Note: the PDK is modified. The flow below ran on IHP SG13G2 with a modified .lib file, in which the cells' delays, pin capacitances and power were randomly rescaled. The results are therefore not those of the original IHP SG13G2. The other PDK files (.lef, .gds, wire RC) are unchanged.

$ cat src/rtl/spi_master.sv
// spi_master: single-frame, 8-bit, full-duplex SPI master.
// A start request in IDLE produces one CS_n-framed transfer of 16 SCL edges.
// The received byte is returned on rx_data together with a one-cycle done pulse.
// SCL is derived from clk by a half-period divider of CLK_DIV cycles.
module spi_master #(
  parameter bit          CPOL    = 1'b0,
  parameter bit          CPHA    = 1'b0,
  parameter int unsigned CLK_DIV = 4
) (
  input  logic       clk,
  input  logic       rst,
  input  logic       start,
  input  logic [7:0] tx_data,
  output logic       busy,
  output logic       done,
  output logic [7:0] rx_data,
  output logic       SCL,
  output logic       CS_n,
  output logic       MOSI,
  input  logic       MISO
);

  typedef enum logic [2:0] {
    IDLE,
    SETUP,
    XFER,
    HOLD,
    GAP
  } state_t;

  localparam logic [7:0] DIV_LAST = 8'(CLK_DIV - 1);

  state_t     state;
  logic [7:0] div_cnt;
  logic [7:0] tx_shift;
  logic [7:0] rx_shift;
  logic [4:0] edge_cnt;
  logic       tick;
  logic       leading;

  // End of one SCL half-period.
  assign tick    = (div_cnt == DIV_LAST);
  // edge_cnt counts completed edges, so the next edge is odd (leading) when it is even.
  assign leading = ~edge_cnt[0];

  // Frame sequencer with all serial-side and handshake outputs registered.
  always_ff @(posedge clk) begin
    if (rst) begin
      state    <= IDLE;
      div_cnt  <= '0;
      tx_shift <= '0;
      rx_shift <= '0;
      edge_cnt <= '0;
      busy     <= 1'b0;
      done     <= 1'b0;
      rx_data  <= '0;
      SCL      <= CPOL;
      CS_n     <= 1'b1;
      MOSI     <= 1'b0;
    end else begin
      done <= 1'b0;
      // Every non-IDLE state change happens on a tick, so the wrap to zero
      // doubles as the clear-on-entry of the divider.
      div_cnt <= tick ? '0 : div_cnt + 8'd1;

      case (state)
        IDLE: begin
          div_cnt <= '0;
          CS_n    <= 1'b1;
          SCL     <= CPOL;
          busy    <= 1'b0;
          MOSI    <= 1'b0;
          if (start) begin
            tx_shift <= tx_data;
            rx_shift <= '0;
            edge_cnt <= '0;
            CS_n     <= 1'b0;
            busy     <= 1'b1;
            MOSI     <= CPHA ? 1'b0 : tx_data[7];
            state    <= SETUP;
          end
        end

        SETUP: begin
          if (tick) begin
            state <= XFER;
          end
        end

        XFER: begin
          if (tick) begin
            SCL      <= ~SCL;
            edge_cnt <= edge_cnt + 5'd1;
            if (leading) begin
              if (CPHA) begin
                MOSI     <= tx_shift[7];
                tx_shift <= {tx_shift[6:0], 1'b0};
              end else begin
                rx_shift <= {rx_shift[6:0], MISO};
              end
            end else begin
              if (CPHA) begin
                rx_shift <= {rx_shift[6:0], MISO};
              end else if (edge_cnt != 5'd15) begin
                MOSI     <= tx_shift[6];
                tx_shift <= {tx_shift[6:0], 1'b0};
              end
            end
            if (edge_cnt == 5'd15) begin
              state <= HOLD;
            end
          end
        end

        HOLD: begin
          if (tick) begin
            CS_n    <= 1'b1;
            MOSI    <= 1'b0;
            rx_data <= rx_shift;
            done    <= 1'b1;
            state   <= GAP;
          end
        end

        GAP: begin
          if (tick) begin
            busy  <= 1'b0;
            state <= IDLE;
          end
        end

        default: begin
          state <= IDLE;
        end
      endcase
    end
  end

endmodule

$ cat config.mk
export PLATFORM = ihp-sg13g2
export DESIGN_NAME = spi_master
export DESIGN_NICKNAME = d
export VERILOG_FILES = /design/src/rtl/spi_master.sv
export SDC_FILE = /design/constraint.sdc
export NUM_CORES = 1
export LEC_CHECK = 0
export BUFFER_PORTS_ARGS = -buffer_cell sg13g2_buf_2
export CORE_MARGIN = 22
export CORE_UTILIZATION = 41
export DETAILED_ROUTE_END_ITERATION = 8
export GPL_ROUTABILITY_DRIVEN = 0
export LIB_FILES = /design/modified/sg13g2_stdcell_typ_1p20V_25C.lib
export MAX_ROUTING_LAYER = Metal4
export PLACE_DENSITY = 0.71
export SKIP_LAST_GASP = 1
export SLEW_MARGIN = 20
export SYNTH_ARGS = -nofsm -noshare
export SYNTH_HDL_FRONTEND = slang
export SYNTH_SLANG_ARGS = --single-unit
$ cat constraint.sdc
create_clock -name clk -period 1.3 [get_ports clk]
set_input_delay 0.065 -clock clk [delete_from_list [all_inputs] [get_ports clk]]
set_output_delay 0.065 -clock clk [all_outputs]
set_load 0.005 [all_outputs]
$ cat ihp-sg13g2_excerpts/config.mk
# Excerpt of ihp-sg13g2/config.mk
# The design's config.mk overrides what is set with ?=.
export DONT_USE_CELLS += \
sg13g2_lgcp_1 \
sg13g2_sighold \
sg13g2_slgcp_1 \
sg13g2_dfrbp_2
export MIN_ROUTING_LAYER    ?= Metal2
export MAX_ROUTING_LAYER    ?= Metal5
$ cat ihp-sg13g2_excerpts/tech.lef
# Excerpt of ihp-sg13g2/lef/sg13g2_tech.lef
LAYER Metal2
  TYPE ROUTING ;
  DIRECTION VERTICAL ;
  PITCH 0.48 ;
  WIDTH 0.20 ;
END Metal2
LAYER Metal3
  TYPE ROUTING ;
  DIRECTION HORIZONTAL ;
  PITCH 0.42 ;
  WIDTH 0.20 ;
END Metal3
LAYER Metal4
  TYPE ROUTING ;
  DIRECTION VERTICAL ;
  PITCH 0.48 ;
  WIDTH 0.20 ;
END Metal4
LAYER Metal5
  TYPE ROUTING ;
  DIRECTION HORIZONTAL ;
  PITCH 0.42 ;
  WIDTH 0.20 ;
END Metal5
# Excerpt of ihp-sg13g2/lef/sg13g2_stdcell.lef
SITE CoreSite
  CLASS CORE ;
  SIZE 0.48 BY 3.78 ;
END CoreSite
$ cat ihp-sg13g2_excerpts/setRC.tcl
# Excerpt of ihp-sg13g2/setRC.tcl
# Resistance in kohm and capacitance in pF, per um of wire. Final timing uses extracted values instead.
set_layer_rc -layer Metal2 -resistance 2.53519E-03 -capacitance 1.69121E-04
set_layer_rc -layer Metal3 -resistance 1.54329E-03 -capacitance 1.82832E-04
set_layer_rc -layer Metal4 -resistance 6.31424E-04 -capacitance 1.66454E-04
set_layer_rc -layer Metal5 -resistance 6.84051E-04 -capacitance 8.57431E-05
set_wire_rc -signal -resistance 2.07259E-03 -capacitance 1.73072E-04
set_wire_rc -clock -resistance 2.48603E-03 -capacitance 1.44812E-04
$ cat ihp-sg13g2_excerpts/modified/cells.lib
/* modified .lib (not the original values) */
/* An excerpt, not the whole library; the values are the modified ones that the flow read. Cells:
   for some kinds of gate, the type with the most instances after synthesis of the first run. It
   also covers part of the worst setup path after synthesis of the first run. Delay tables are given
   for some arcs of that path, cut to the rows and columns near its slews and loads. Of an arc's
   conditions, only those that set its delay on the path are kept. The other tables are samples, cut
   to their first index points. Everything else is left out. */
/* /design/modified/sg13g2_stdcell_typ_1p20V_25C.lib (modified) */
library (sg13g2_stdcell_typ_1p20V_25C) {
  delay_model : table_lookup;
  capacitive_load_unit (1,pf);
  leakage_power_unit : "1pW";
  time_unit : "1ns";
  voltage_unit : "1V";
  input_threshold_pct_fall : 50;
  input_threshold_pct_rise : 50;
  nom_voltage : 1.2;
  output_threshold_pct_fall : 50;
  output_threshold_pct_rise : 50;
  slew_lower_threshold_pct_fall : 20;
  slew_lower_threshold_pct_rise : 20;
  slew_upper_threshold_pct_fall : 80;
  slew_upper_threshold_pct_rise : 80;
  power_lut_template (POWER_7x7ds1) {
    variable_1 : input_transition_time;
    variable_2 : total_output_net_capacitance;
  }
  lu_table_template (TIMING_DELAY_7x7ds1) {
    variable_1 : input_net_transition;
    variable_2 : total_output_net_capacitance;
  }
  power_lut_template (passive_POWER_7x1ds1) {
    variable_1 : input_transition_time;
  }
  cell (sg13g2_a221oi_1) {
    area : 14.5152;
    pin (Y) {
      direction : "output";
      function : "!((A1*A2)+(B1*B2)+C1)";
      timing () {
        related_pin : "A2";
        timing_sense : negative_unate;
        timing_type : combinational;
        when : "(A1 * B1 * !B2 * !C1)";
        cell_rise (TIMING_DELAY_7x7ds1) {
          index_1 ("0.0186, 0.0966");
          index_2 ("0.001, 0.0234, 0.039");
          values ( \
            "0.138787, 0.372386, 0.532946", \
            "0.174199, 0.40927, 0.570071" \
          );
        }
      }
    }
    pin (A1) {
      direction : "input";
      capacitance : 0.00275889;
    }
    pin (A2) {
      direction : "input";
      capacitance : 0.0027923;
    }
    pin (B1) {
      direction : "input";
      capacitance : 0.00271981;
    }
    pin (B2) {
      direction : "input";
      capacitance : 0.00280915;
    }
    pin (C1) {
      direction : "input";
      capacitance : 0.00265599;
    }
  }
  cell (sg13g2_a22oi_1) {
    area : 10.8486;
    cell_leakage_power : 299.948;
    pin (Y) {
      direction : "output";
      function : "!((A1*A2)+(B1*B2))";
    }
    pin (A1) {
      direction : "input";
      capacitance : 0.00288636;
    }
    pin (A2) {
      direction : "input";
      capacitance : 0.00287899;
    }
    pin (B1) {
      direction : "input";
      capacitance : 0.00282522;
    }
    pin (B2) {
      direction : "input";
      capacitance : 0.00280431;
    }
  }
  cell (sg13g2_and2_1) {
    area : 9.072;
    cell_leakage_power : 196.782;
    pin (X) {
      direction : "output";
      function : "(A*B)";
      timing () {
        related_pin : "A";
        timing_sense : positive_unate;
        timing_type : combinational;
        cell_rise (TIMING_DELAY_7x7ds1) {
          index_1 ("0.0186, 0.0966, 0.174");
          index_2 ("0.001, 0.0234, 0.039");
          values ( \
            "0.0623196, 0.126977, 0.168058", \
            "0.092578, 0.15815, 0.19916", \
            "0.112434, 0.178783, 0.220005" \
          );
        }
      }
    }
    pin (A) {
      direction : "input";
      capacitance : 0.00254256;
    }
    pin (B) {
      direction : "input";
      capacitance : 0.00253612;
    }
  }
  cell (sg13g2_buf_1) {
    area : 7.2576;
    cell_leakage_power : 129.071;
    pin (X) {
      direction : "output";
      function : "A";
    }
    pin (A) {
      direction : "input";
      capacitance : 0.00244446;
    }
  }
  cell (sg13g2_buf_4) {
    area : 14.5152;
    pin (X) {
      direction : "output";
      function : "A";
      timing () {
        related_pin : "A";
        timing_sense : positive_unate;
        timing_type : combinational;
        cell_fall (TIMING_DELAY_7x7ds1) {
          index_1 ("0.0186, 0.0966");
          index_2 ("0.001, 0.0936");
          values ( \
            "0.0668157, 0.135511", \
            "0.106834, 0.176609" \
          );
        }
      }
    }
    pin (A) {
      direction : "input";
      capacitance : 0.00399832;
    }
  }
  cell (sg13g2_dfrbpq_1) {
    area : 48.9888;
    cell_leakage_power : 617.724;
    pin (Q) {
      direction : "output";
      function : "IQ";
      timing () {
        related_pin : "CLK";
        timing_sense : non_unate;
        timing_type : rising_edge;
        cell_fall (TIMING_DELAY_7x7ds1) {
          index_1 ("0.0186, 0.0966");
          index_2 ("0.001, 0.0234, 0.039");
          values ( \
            "0.118799, 0.161021, 0.187673", \
            "0.147758, 0.190077, 0.216834" \
          );
        }
      }
    }
    pin (CLK) {
      direction : "input";
      capacitance : 0.00310204;
      internal_power () {
        rise_power (passive_POWER_7x1ds1) {
          index_1 ("0.0186, 0.0966, 0.174");
          values ( \
            "0.0118201, 0.0114067, 0.011435" \
          );
        }
      }
    }
    pin (D) {
      direction : "input";
      capacitance : 0.00158997;
    }
    pin (RESET_B) {
      direction : "input";
      capacitance : 0.00569706;
    }
    ff (IQ,IQN) {
      clear : "RESET_B'";
      clocked_on : "CLK";
      next_state : "D";
    }
  }
  cell (sg13g2_inv_1) {
    area : 5.4432;
    cell_leakage_power : 91.9847;
    pin (Y) {
      direction : "output";
      function : "!(A)";
      timing () {
        related_pin : "A";
        timing_sense : negative_unate;
        timing_type : combinational;
        cell_rise (TIMING_DELAY_7x7ds1) {
          index_1 ("0.0186, 0.0966, 0.174");
          index_2 ("0.001, 0.0234");
          values ( \
            "0.0211816, 0.0874438", \
            "0.0410284, 0.1312", \
            "0.0509431, 0.165861" \
          );
        }
      }
    }
    pin (A) {
      direction : "input";
      capacitance : 0.00398576;
    }
  }
  cell (sg13g2_mux2_1) {
    area : 18.144;
    cell_leakage_power : 261.119;
    pin (X) {
      direction : "output";
      function : "(!S*A0)+(S*A1)";
      timing () {
        related_pin : "A0";
        timing_sense : positive_unate;
        timing_type : combinational;
        cell_rise (TIMING_DELAY_7x7ds1) {
          index_1 ("0.0186, 0.0966, 0.174");
          index_2 ("0.001, 0.0234");
          values ( \
            "0.0832059, 0.157582", \
            "0.120608, 0.195335", \
            "0.14606, 0.221728" \
          );
        }
      }
      internal_power () {
        related_pin : "S";
        rise_power (POWER_7x7ds1) {
          index_1 ("0.0186, 0.0966");
          index_2 ("0.001, 0.0234");
          values ( \
            "0.0147951, 0.0154155", \
            "0.0146463, 0.0152352" \
          );
        }
      }
    }
    pin (A0) {
      direction : "input";
      capacitance : 0.00367033;
    }
    pin (A1) {
      direction : "input";
      capacitance : 0.00380769;
    }
    pin (S) {
      direction : "input";
      capacitance : 0.00666641;
    }
  }
  cell (sg13g2_nand2_1) {
    area : 7.2576;
    cell_leakage_power : 142.18;
    pin (Y) {
      direction : "output";
      function : "!(A*B)";
      timing () {
        related_pin : "A";
        timing_sense : negative_unate;
        timing_type : combinational;
        cell_rise (TIMING_DELAY_7x7ds1) {
          index_1 ("0.0186, 0.0966");
          index_2 ("0.001, 0.0234, 0.039");
          values ( \
            "0.0159026, 0.0608022, 0.0910672", \
            "0.0305939, 0.0906591, 0.122004" \
          );
        }
      }
    }
    pin (A) {
      direction : "input";
      capacitance : 0.00412688;
    }
    pin (B) {
      direction : "input";
      capacitance : 0.00425871;
    }
  }
  cell (sg13g2_nor2_1) {
    area : 7.2576;
    cell_leakage_power : 93.7036;
    pin (Y) {
      direction : "output";
      function : "!(A+B)";
      internal_power () {
        related_pin : "B";
        rise_power (POWER_7x7ds1) {
          index_1 ("0.0186, 0.0966");
          index_2 ("0.001, 0.0234");
          values ( \
            "0.00298437, 0.00354257", \
            "0.00287292, 0.00320416" \
          );
        }
      }
    }
    pin (A) {
      direction : "input";
      capacitance : 0.00364882;
    }
    pin (B) {
      direction : "input";
      capacitance : 0.00350287;
    }
  }
  cell (sg13g2_nor3_2) {
    area : 16.3296;
    pin (Y) {
      direction : "output";
      function : "!(A+B+C)";
      timing () {
        related_pin : "A";
        timing_sense : negative_unate;
        timing_type : combinational;
        cell_rise (TIMING_DELAY_7x7ds1) {
          index_1 ("0.0186, 0.0966");
          index_2 ("0.001, 0.0468");
          values ( \
            "0.0607437, 0.238826", \
            "0.0825546, 0.262628" \
          );
        }
      }
    }
    pin (A) {
      direction : "input";
      capacitance : 0.00691163;
    }
    pin (B) {
      direction : "input";
      capacitance : 0.00690216;
    }
    pin (C) {
      direction : "input";
      capacitance : 0.00668622;
    }
  }
  cell (sg13g2_o21ai_1) {
    area : 9.072;
    cell_leakage_power : 249.481;
    pin (Y) {
      direction : "output";
      function : "!((A1+A2)*B1)";
      timing () {
        related_pin : "A1";
        timing_sense : negative_unate;
        timing_type : combinational;
        cell_rise (TIMING_DELAY_7x7ds1) {
          index_1 ("0.0186, 0.0966, 0.174");
          index_2 ("0.001, 0.0234");
          values ( \
            "0.0528048, 0.176665", \
            "0.0753252, 0.202265", \
            "0.0899684, 0.224174" \
          );
        }
      }
    }
    pin (A1) {
      direction : "input";
      capacitance : 0.00330412;
    }
    pin (A2) {
      direction : "input";
      capacitance : 0.00327379;
    }
    pin (B1) {
      direction : "input";
      capacitance : 0.00314544;
    }
  }
  cell (sg13g2_or2_1) {
    area : 9.072;
    cell_leakage_power : 137.874;
    pin (X) {
      direction : "output";
      function : "(A+B)";
    }
    pin (A) {
      direction : "input";
      capacitance : 0.00234531;
    }
    pin (B) {
      direction : "input";
      capacitance : 0.00218226;
    }
  }
  cell (sg13g2_or4_1) {
    area : 14.5152;
    pin (X) {
      direction : "output";
      function : "(A+B+C+D)";
      timing () {
        related_pin : "B";
        timing_sense : positive_unate;
        timing_type : combinational;
        cell_fall (TIMING_DELAY_7x7ds1) {
          index_1 ("0.0186, 0.0966");
          index_2 ("0.001, 0.0234");
          values ( \
            "0.175885, 0.26021", \
            "0.201615, 0.286093" \
          );
        }
      }
    }
    pin (A) {
      direction : "input";
      capacitance : 0.00245846;
    }
    pin (B) {
      direction : "input";
      capacitance : 0.00237229;
    }
    pin (C) {
      direction : "input";
      capacitance : 0.00234117;
    }
    pin (D) {
      direction : "input";
      capacitance : 0.00226318;
    }
  }
  cell (sg13g2_tiehi) {
    area : 7.2576;
    cell_leakage_power : 96.3897;
    pin (L_HI) {
      direction : "output";
      function : "1";
    }
  }
  cell (sg13g2_xnor2_1) {
    area : 14.5152;
    cell_leakage_power : 220.087;
    pin (Y) {
      direction : "output";
      function : "!(A^B)";
      timing () {
        related_pin : "A";
        timing_sense : non_unate;
        timing_type : combinational;
        cell_rise (TIMING_DELAY_7x7ds1) {
          index_1 ("0.0186, 0.0966, 0.174");
          index_2 ("0.001, 0.0234, 0.039");
          values ( \
            "0.0364454, 0.124898, 0.185152", \
            "0.0548983, 0.146451, 0.206949", \
            "0.0663616, 0.165066, 0.226087" \
          );
        }
      }
    }
    pin (A) {
      direction : "input";
      capacitance : 0.00713967;
    }
    pin (B) {
      direction : "input";
      capacitance : 0.00646215;
    }
  }
}
Results with the modified .lib:
; Use of the excerpt's cells after synthesis of the first run
[synth_cell_usage]
columns = lib_cell, n, total_area_um2
row1 = dfrbpq_1, 44, 2155.5
row2 = nor2_1, 23, 166.9
row3 = inv_1, 19, 103.4
row4 = and2_1, 12, 108.9
row5 = a22oi_1, 11, 119.3
row6 = o21ai_1, 11, 99.8
row7 = nand2_1, 11, 79.8
row8 = a221oi_1, 8, 116.1
row9 = mux2_1, 7, 127.0
row10 = buf_1, 7, 50.8
row11 = xnor2_1, 4, 58.1
row12 = or2_1, 3, 27.2
row13 = nor3_2, 2, 32.7
row14 = or4_1, 2, 29.0
row15 = buf_4, 1, 14.5
row16 = tiehi, 1, 7.3
row17 = types not in the excerpt (19), 55, 651.4
row18 = total, 221, 3947.7

; Slew, load and delay along the worst setup path after synthesis of the first run
; OpenSTA, ideal clock, no wires.
[synth_launch]
kind = register -> register
launch_clock_arrival_ns = 0.0000
[synth_arcs]
columns = lib_cell, arc, edges, input_slew_ns, fanout, output_load_pF, arc_delay_ns, t_out_ns
row1 = dfrbpq_1, CLK->Q, rise->fall, 0.0000, 5, 0.0216, 0.1508, 0.1508
row2 = or4_1, B->X, fall->fall, 0.0567, 3, 0.0131, 0.2339, 0.3847
row3 = nor3_2, A->Y, fall->rise, 0.0720, 5, 0.0162, 0.1352, 0.5198
row4 = a22oi_1, A1->Y, rise->fall, 0.1206, 6, 0.0168, 0.1878, 0.7076
row5 = or2_1, A->X, fall->fall, 0.1543, 1, 0.0038, 0.1414, 0.8490
row6 = buf_4, A->X, fall->fall, 0.0316, 6, 0.0165, 0.0850, 0.9340
row7 = a221oi_1, A2->Y, fall->rise, 0.0300, 1, 0.0016, 0.1500, 1.0841
[synth_path_end]
arrival_ns = 1.0841
t_required_ns = 1.1884
slack_ns = 0.1043

Results with the modified .lib:
==> results.md, run 1 <==
* Outcome: finished clean
* DIE HEIGHT at 142 um
* Total track usage at 0.0631
* Crit path cell chain: or4_1, or3_1, o21ai_1, buf_1, a221oi_1
* Final setup viols at 0
* CTS tree: done
* Share of layout cells above drive strength 1 at 0.162
* PD cells at 572 nW/um2
* Metal2 WL at 3580 um
* Worst hold path class: in -> reg
* WL Metal4 at 76 um
* Layout Cells excl Fill at 314
* Placed cell count at around 300
* CTS H-tree depth at 3
* Mean post-synth cell area at between 15 and 20 um2
* I/O Buffers at 24
* Slowest stage delay, CP at between 200 and 300 ps
* WL/cell at approximately 20 um
* Clock sinks at 44
* DR DRC count at 0
* Worst-Skew Late Latency at 250 ps
* RSZ-0062 raised after global routing: false
* CTS Buf Count at 9
* Mapped Area at ~3900 um2
* Starting Density at 0.427
* Critical path's slowest cell: or3_1
* Cells after Synth at 221
* Achievable Freq at around 850 MHz
* Sequential share of the synthesized area at 0.546
* Nets at approximately 320
* P&R area growth vs syn at 20.9%
* Num tapcells at 0
* Period utilisation layout at 0.902
* Crit path kind: reg -> reg
* Crit Path Max Fanout at 8
* Setup crit end kind: register
* Synth area leaders: dfrbpq_1, nor2_1, a21o_1
* Metal3 Routed Length at 2610 um
* Pleak at between 0.4 and 0.5 uW
* Tmin final at 1170 ps
* Cell family with most CP delay: simple AND/OR/NAND/NOR gates
* Max_slew headroom at 0.885
* Fillers at 547
* CP startpoint kind: register
* CP Data Required Time at 1450 ps
* Slew Limit Fails at 0
* Slew @ Worst Pin at 288 ps
* CTS Root Cell: buf_4
* Top-area cell type share of the netlist area at 0.546
* Die ar. at 20,200 um2
* HPWL Detailed at 4940 um
* Dominant cell type by area after synthesis: dfrbpq_1
* Power Total at 2730 uW
* Fin Setup TNS at 0 ps
* DRT iter0 DRCs at between 100 and 150
* DRT Wirelength at ~6300 um
* Pins over their fanout limit at 0
* Clock Path Buffers at 2
* Max Cap Viol at 0
* FP Rows at 25
* Count of distinct cell types in the synthesized netlist at 35
* Final Hold Fails at 0
* VDD IR-drop max at between 4 and 5 mV
* Crit path buf inv count at 1
* GR Overflow Total at 0
* Critical path arrival at 1320 ps
* Top Ports at 25
* First-pass GRT wire length at a little over 10,000 um
* ANT cells at 0
* Pin count of the biggest net entering global routing at 9
* Synth warnings at 1
* Detail Route Antenna Nets at 0
* Detailed-route vias per instance at approximately 5.3
* Core area at 9250 um2
* Ys flop type: dfrbpq_1
* Vias in the first global route at 1,764
* Most frequent cells in the layout: dfrbpq_1, tiehi, buf_2
* Synthesized flop and latch total at 44
* Initial antenna violation count at 0
* Die width at 142 um
* CTS clock-pin slew for the worst setup and hold paths at 50 ps
* Initial DRT Pass Iterations at 4
* Vias at 1,667
* Setup Skew at approximately 2.7 ps
layout make-up:
| cell class | instances | area [um2] | share of cell area |
|---|---|---|---|
| Multi-Input combinational cell | 144 | 1530 | 0.321 |
| Clock buffer | 13 | 167 | 0.0350 |
| Tie cell | 44 | 319 | 0.0669 |
| Sequential cell | 44 | 2160 | 0.452 |
| Timing Repair Buffer | 49 | 459 | 0.0962 |
| Inverter | 20 | 138 | 0.0289 |
flip-flops by register name, summed over array words and instances (netlist names):
register  count
div_cnt       8
rx_data       8
rx_shift      8
tx_shift      7
edge_cnt      5
state         3
CS_n          1
MOSI          1
SCL           1
busy          1
done          1
cell usage after synthesis, types with 2 or more instances:
| library cell | number |
|---|---|
| inv_1 | 19 |
| nor2b_1 | 3 |
| or4_1 | 2 |
| buf_8 | 2 |
| and2_1 | 12 |
| a21o_1 | 10 |
| a221oi_1 | 8 |
| or2_1 | 3 |
| nor3_2 | 2 |
| nor2_1 | 23 |
| mux2_1 | 7 |
| xnor2_1 | 4 |
| xor2_1 | 4 |
| nand3_1 | 5 |
| o21ai_1 | 11 |
| nor3_1 | 6 |
| buf_2 | 2 |
| nand4_1 | 2 |
| a22oi_1 | 11 |
| nand2_1 | 11 |
| buf_1 | 7 |
| dfrbpq_1 | 44 |
| nand2b_1 | 2 |
| a21oi_1 | 10 |
worst register-to-register path: stages, from the launching register on:
cell      delay [ps]
dfrbpq_1         170
or4_1            240
or3_1            260
o21ai_1          120
buf_1            160
a221oi_1         120
worst paths after layout:
kind	startpoint	to	slack [ps]	cells past startpoint
min	start	tx_shift[0]$_SDFFE_PP0P_	40	3
min reg2reg	div_cnt[7]$_SDFF_PP0_	div_cnt[7]$_SDFF_PP0_	260	2
max reg2reg	div_cnt[5]$_SDFF_PP0_	tx_shift[1]$_SDFFE_PP0P_	130	5
max	div_cnt[5]$_SDFF_PP0_	tx_shift[1]$_SDFFE_PP0P_	130	5
stage by stage:
step                      setup slack [ps]  cell area [um2]  utilization  hold slack (ps)
final                                  128             4770        0.516             38.3
after global routing                  18.1             4770        0.516             37.0
after CTS                             18.3             4720        0.510             3.87
after floorplan                        104             4260            -              168
after global placement                58.1             4520        0.488              226
after detailed placement              33.1             4520        0.488              225
cell families after synthesis:
logic type      Yosys count  share of synthesized area
compound gates           51                      0.144
xor+xnor                  8                     0.0294
buf+inv                  32                     0.0680
flops                    44                      0.546
mux                       7                     0.0322
other cells               1                    0.00184
simple gates             78                      0.179
metal layers:
metal | track usage | up-vias | part of all wire
Metal1 | - | 933 | -
Metal2 | 0.117 | 719 | 0.57
Metal3 | 0.0701 | 15 | 0.42
Metal4 | 0 | 0 | 0.012
Metal5 | - | - | 0
where the power goes:
group          switching (uW)  internal, uW
logic                    68.1          52.3
registers                11.2          1980
clock network             311           306
timing repair:
action,CTS,global route
hold buffers,2,1
gates resized for setup,0,2
hold endpoints to repair,2,1
setup endpoints to repair,0,15
setup buffers,0,1
No activity file was read; power rests on OpenSTA's default activity.
==> run 2, diff against run 1 <==
Settings changed: REMOVE_ABC_BUFFERS set to 1.
Results with the modified .lib:
==> run 2 against run 1 <==
Compared with the run above: register-to-register slack got worse by 60 ps; global-route usage is 0.36 points higher; first-iteration DRC count is 55% lower; largest cell class unchanged.
==> results.md, run 2 (synthesized netlist as in run 1, its figures left out) <==
* Vias at 1,665
* Detailed-route vias per instance at 5.34
* Setup Skew at 5.49 ps
* Slew @ Worst Pin at 273 ps
* Worst r2r dst: tx_shift[1]$_SDFFE_PP0P_
* Cell depth of the worst flop-to-flop path at 6
* Worst Slack Setup Final at between 70 and 80 ps
* CTS H-tree depth at 3
* CP Data Required Time at between 1000 and 1500 ps
* Most frequent cells in the layout: dfrbpq_1, tiehi, buf_2
* Top Registers: div_cnt (8), rx_data (8), rx_shift (8)
* Clock sinks at 44
* WL Metal4 at 110 um
* PD cells at roughly 580 nW/um2
* CTS Root Cell: buf_4
* Final setup viols at 0
* CTS Buf Count at 9
* I/O Buffers at 24
* Outcome: finished clean
* Fillers at 550
* FP Rows at 25
* Hold_sp: rst
* Layout Cells excl Fill at 312
* Max_slew headroom at 0.891
* Critical path arrival at ~1400 ps
* Crit path capture: tx_shift[1]$_SDFFE_PP0P_
* Metal3 Routed Length at around 2800 um
* Origin of the worst setup path: state[1]$_SDFFE_PP0P_
* Power Total at 2740 uW
* Pre-CTS WS at 76.9 ps
* Flop-to-flop setup slack at 70 ps
* Fin Setup TNS at 0 ps
* Crit Path Max Fanout at 8
* Hold Worst Slack at 9.29 ps
* Vias in the first global route at 1,793
* Die ar. at around 20,000 um2
* DIE HEIGHT at 142 um
* Clock Path Buffers at 2
* Crit path kind: reg -> reg
* GR Overflow Total at 0
* Detail Route Antenna Nets at 0
* Worst hold path class: in -> reg
* ANT cells at 0
* DRT Wirelength at 6600 um
* Top Ports at 25
* Initial DRT Pass Iterations at 4
* RSZ-0062 raised after global routing: false
* Starting Density at 0.427
* Pleak at roughly 0.48 uW
* Max Cap Viol at 0
* Final Hold Fails at 0
* Tmin final at 1230 ps
* Die width at 142 um
* Worst-Skew Late Latency at 250 ps
* Pins over their fanout limit at 0
* DR DRC count at 0
* Share of layout cells above drive strength 1 at 0.157
* First-pass GRT wire length at 10,700 um
* Metal2 WL at 3690 um
* CP startpoint kind: register
* Total track usage at 0.0668
* DRT iter0 DRCs at between 50 and 60
* VDD IR-drop max at 5.80 mV
* HPWL Detailed at 5140 um
* Core area at just over 9000 um2
* Num tapcells at 0
* Initial antenna violation count at 0
* Nets at 322
* Placed cell count at between 200 and 300
* WL/cell at 21.1 um
* Achievable Freq at 814 MHz
* Pin count of the biggest net entering global routing at 9
* P&R area growth vs syn at 19.2%
* CTS tree: done
* Worst r2r src: state[1]$_SDFFE_PP0P_
* CTS clock-pin slew for the worst setup and hold paths at 50 ps
* Slew Limit Fails at 0
* Period utilisation layout at 0.945
* Setup crit end kind: register
[run 2: cell count changes in the layout (fill, tap and decap cells not counted), sizes merged]
cell,previous run,this run
buf,59,58
dlygate4sd3,3,2
[run 2: repair_timing]
item | CTS | global route
hold endpoints to repair | 1 | 1
resized for setup | 0 | 1
hold buffers | 1 | 1
endpoints found under the setup margin | 0 | 6
setup buffers | 0 | 2
[run 2: metal layers]
layer | global-route usage | part of all wire | vias to the layer above
Metal5 | - | 0 | -
Metal4 | 0.000942 | 0.017 | 0
Metal3 | 0.0730 | 0.42 | 22
Metal2 | 0.124 | 0.56 | 717
Metal1 | - | - | 926
[run 2: where the power goes]
part / switching, uW / total [uW] / internal, uW
clock: 320 / 627 / 307
sequential: 12.0 / 1990 / 1980
combinational: 67.9 / 118 / 50.0
total: 400 / 2740 / 2330
[run 2: layout make-up]
type / instances / area (um2) / share of cell area
clock buffers: 13 / 167 / 0.0355
inverters: 20 / 138 / 0.0293
multi-input cells: 144 / 1520 / 0.323
flip-flops and latches: 44 / 2160 / 0.458
tie cells: 44 / 319 / 0.0678
repair buffers: 47 / 408 / 0.0867
[run 2: worst max-delay path, cell delays in order (launching register included)]
cell and delay (ps):
dfrbpq_1 320, inv_16 60, or2_1 210, buf_2 190, mux2_1 170, nor2_1 30
a221oi_1 140
[run 2: how the worst min path moves through the flow]
stage / endpoint / cells after the start
2_1_floorplan: edge_cnt[0]$_SDFFE_PP0P_ / 1
4_1_cts: rx_shift[0]$_SDFFE_PP0P_ / 3
5_1_grt: busy$_SDFFE_PP0P_ / 2
3_3_place_gp: div_cnt[7]$_SDFF_PP0_ / 2
3_5_place_dp: div_cnt[7]$_SDFF_PP0_ / 2
6_report: busy$_SDFFE_PP0P_ / 2
[run 2: stage by stage]
| step | util | area (um2) |
|---|---|---|
| 2_1_floorplan | - | 4130 |
| 3_3_place_gp | 0.485 | 4490 |
| 3_5_place_dp | 0.485 | 4490 |
| 4_1_cts | 0.505 | 4670 |
| 5_1_grt | 0.509 | 4710 |
| 6_report | 0.509 | 4710 |
==> run 3, diff against run 2 <==
Settings changed: ABC_AREA set to 1.
Results with the modified .lib:
==> run 3 against run 2 <==
Compared with the run above: cell area increased by 3.3%; worst hold slack improved by 27 ps; area after synthesis increased by 3.9%; clock-buffer cell count unchanged; cell count increased by 21%; critical path type unchanged; flip-flop and latch count unchanged; via count increased by 7.0%; die area increased by 2.7%; routed wire length decreased by 5.0%; sequential share of layout area decreased by 1.5 points; worst setup slack improved by 34 ps.
==> results.md, run 3 <==
* Vias in the first global route at 1,835
* Core area at 9810 um2
* Crit path kind: reg -> reg
* Final setup viols at 0
* Sequential power share at 0.600
* Fin Setup TNS at 0 ps
* Die ar. at 20,700 um2
* WL/cell at 16.6 um
* Clock Path Buffers at 2
* Fillers at 595
* Detailed-route vias per instance at 4.71
* First-pass GRT wire length at 10,500 um
* Hold_sp: tx_data[0]
* Count leader, synth: nand2_1
* Synth warnings at 1
* Num tapcells at 0
* Slowest stage delay, CP at 180 ps
* Cell depth of the worst flop-to-flop path at 10
* Setup crit end kind: register
* Combined area of the multi-input logic cells at 1610 um2
* Worst hold path class: in -> reg
* DIE HEIGHT at 144 um
* Cells after Synth at 290
* Count of distinct cell types in the synthesized netlist at 22
* Switching power at 927 uW
* CP Data Required Time at about 1500 ps
* Placed cell count at 363
* Sequential share of the synthesized area at 0.525
* Critical path's slowest cell: dfrbpq_1
* CTS Buf Count at 9
* Mapped Area at 4100 um2
* Vias at 1,781
* Crit Path Max Fanout at 7
* Top post-synthesis cells by count: nand2_1, dfrbpq_1, inv_1, nor2_1, o21ai_1
* Ys flop type: dfrbpq_1
* Crit path cell chain: inv_1, nand2_1, nor2_2, o21ai_1, nand3_1, buf_1, nand2_1, inv_1, o21ai_1, inv_1
* Max_slew headroom at 0.845
* Hold path depth at 4
* Nets at 388
* Setup Skew at ~6.6 ps
* Top-area cell type share of the netlist area at 0.525
* Die width at 144 um
* HPWL Detailed at 4830 um
* Final Hold Fails at 0
* Pins over their fanout limit at 0
* DR DRC count at 0
* Most common cell after layout, fill and taps aside: nand2_1
* CTS Root Cell: buf_4
* DRT Wirelength at 6270 um
* Flop-to-flop setup slack at between 100 and 150 ps
* CP startpoint kind: register
* P_int at approximately 2900 uW
* Layout Cells excl Fill at 378
* VDD IR-drop max at 6.91 mV
* Top Ports at 25
* Outcome: finished clean
* Period utilisation layout at 0.918
* ANT cells at 0
* Initial antenna violation count at 0
* Synthesized flop and latch total at 44
* Synth area leaders: dfrbpq_1, nand2_1, nor2_1
* CTS clock-pin slew for the worst setup and hold paths at 50 ps
* WHS Endpoint: tx_shift[0]$_SDFFE_PP0P_
* Total track usage at 0.0617
* Seq. cell area at 2160 um2
* Clk pwr share at 0.166
* Worst-Skew Late Latency at 260 ps
* Slew Limit Fails at 0
* Critical path arrival at around 1400 ps
* Initial DRT Pass Iterations at 4
* Mean post-synth cell area at roughly 14 um2
* Most frequent cells in the layout: nand2_1, dfrbpq_1, tiehi, inv_1, nor2_1
* Power Total at 3780 uW
* CTS tree: done
* Pleak at around 0.52 uW
* Sw Ratio at 0.245
* Gate power share at 0.234
* Pin count of the biggest net entering global routing at 9
* Clock sinks at 44
* Max Cap Viol at 0
* Dominant cell type by area after synthesis: dfrbpq_1
* Share of layout cells above drive strength 1 at 0.122
* FP Rows at 26
* DRT iter0 DRCs at 76
* Achievable Freq at 838 MHz
* Final core occ at 0.495
* Worst r2r src: state[2]$_SDFFE_PP0P_
* GR Overflow Total at 0
* Detail Route Antenna Nets at 0
* P&R area growth vs syn at 18.5%
* Top Registers: div_cnt (8), rx_data (8), rx_shift (8)
* Metal3 Routed Length at 2360 um
* RSZ-0062 raised after global routing: false
* WL Metal4 at 66 um
* PD cells at 779 nW/um2
* Tmin final at 1190 ps
* Crit path top cell by count: inv_1
* Metal2 WL at 3840 um
* CTS H-tree depth at 3
* Starting Density at 0.418
* Worst r2r dst: edge_cnt[0]$_SDFFE_PP0P_
* Slew @ Worst Pin at 388 ps
* I/O Buffers at 24
## run 3: cell types whose count changed after synthesis, sizes merged, moves of 11 or more
cell	before	now
a22oi	11	0
inv	20	45
nand2	12	81
nor2	23	42
o21ai	11	25
## run 3: cells by family after synthesis
group | Yosys count | synth area share
and+or+nand+nor | 161 | 0.309
buffers and inverters | 52 | 0.0805
DFF | 44 | 0.525
AOI/OAI and AO/OA | 26 | 0.0575
muxes | 5 | 0.0221
xor gates and xnor gates | 1 | 0.00354
other | 1 | 0.00177
## run 3: metrics by stage
stage / hold slack (ps) / instance area, um2 / setup WS, ps
final: 36.0 / 4860 / 106
after global routing: 44.9 / 4860 / 0.794
after CTS: 26.1 / 4860 / 94.9
after detailed placement: 214 / 4660 / 109
after global placement: 212 / 4660 / 134
after floorplan: 120 / 4330 / 190
## run 3: worst max path at each step
stage          slack (ps)                  start  cells after the start                       end
6_report              110  state[2]$_SDFFE_PP0P_                     10  edge_cnt[0]$_SDFFE_PP0P_
5_1_grt               0.8  state[2]$_SDFFE_PP0P_                     10  tx_shift[3]$_SDFFE_PP0P_
4_1_cts                90  div_cnt[0]$_SDFF_PP0_                     10  tx_shift[4]$_SDFFE_PP0P_
3_5_place_dp          110  state[2]$_SDFFE_PP0P_                     10  tx_shift[4]$_SDFFE_PP0P_
3_3_place_gp          130  state[2]$_SDFFE_PP0P_                     10  tx_shift[2]$_SDFFE_PP0P_
2_1_floorplan         190  div_cnt[0]$_SDFF_PP0_                      9  tx_shift[1]$_SDFFE_PP0P_
## run 3: worst max-delay path, delay by kind of cell (launching register included)
kind	cells	cell delay, ps
AO/OA/AOI/OAI	2	220
flip-flops	1	180
AND/OR/NAND/NOR	4	380
buffers and inverters	4	330
## run 3: timing repair
action | CTS | global route
setup buffers | 0 | 0
hold buffers | 2 | 0
resized for setup | 0 | 0
endpoints found under the setup margin | 0 | 2
hold endpoints to repair | 2 | 0
## run 3: layout make-up
cell class | instances | share of cell area
sequential | 44 | 0.443
multi-input combinational | 193 | 0.331
timing repair buffer | 39 | 0.0747
tie | 44 | 0.0657
inverter | 45 | 0.0508
clock buffer | 13 | 0.0343
## run 3: per-layer routing
metal	global-route usage	share of wire	vias to the layer above
Metal1	-	-	1053
Metal2	0.122	0.61	714
Metal3	0.0631	0.38	14
Metal4	0	0.011	0
Metal5	-	0	-
## run 3: power by group through the flow
| stage | combinational [uW] | clock, uW | sequential [uW] |
|---|---|---|---|
| global route | 994 | 698 | 2280 |
| CTS | 890 | 653 | 2270 |
| global placement | 869 | 0 | 2290 |
| finish | 885 | 630 | 2270 |
| detailed placement | 883 | 0 | 2300 |
| floorplan | 643 | 0 | 2280 |
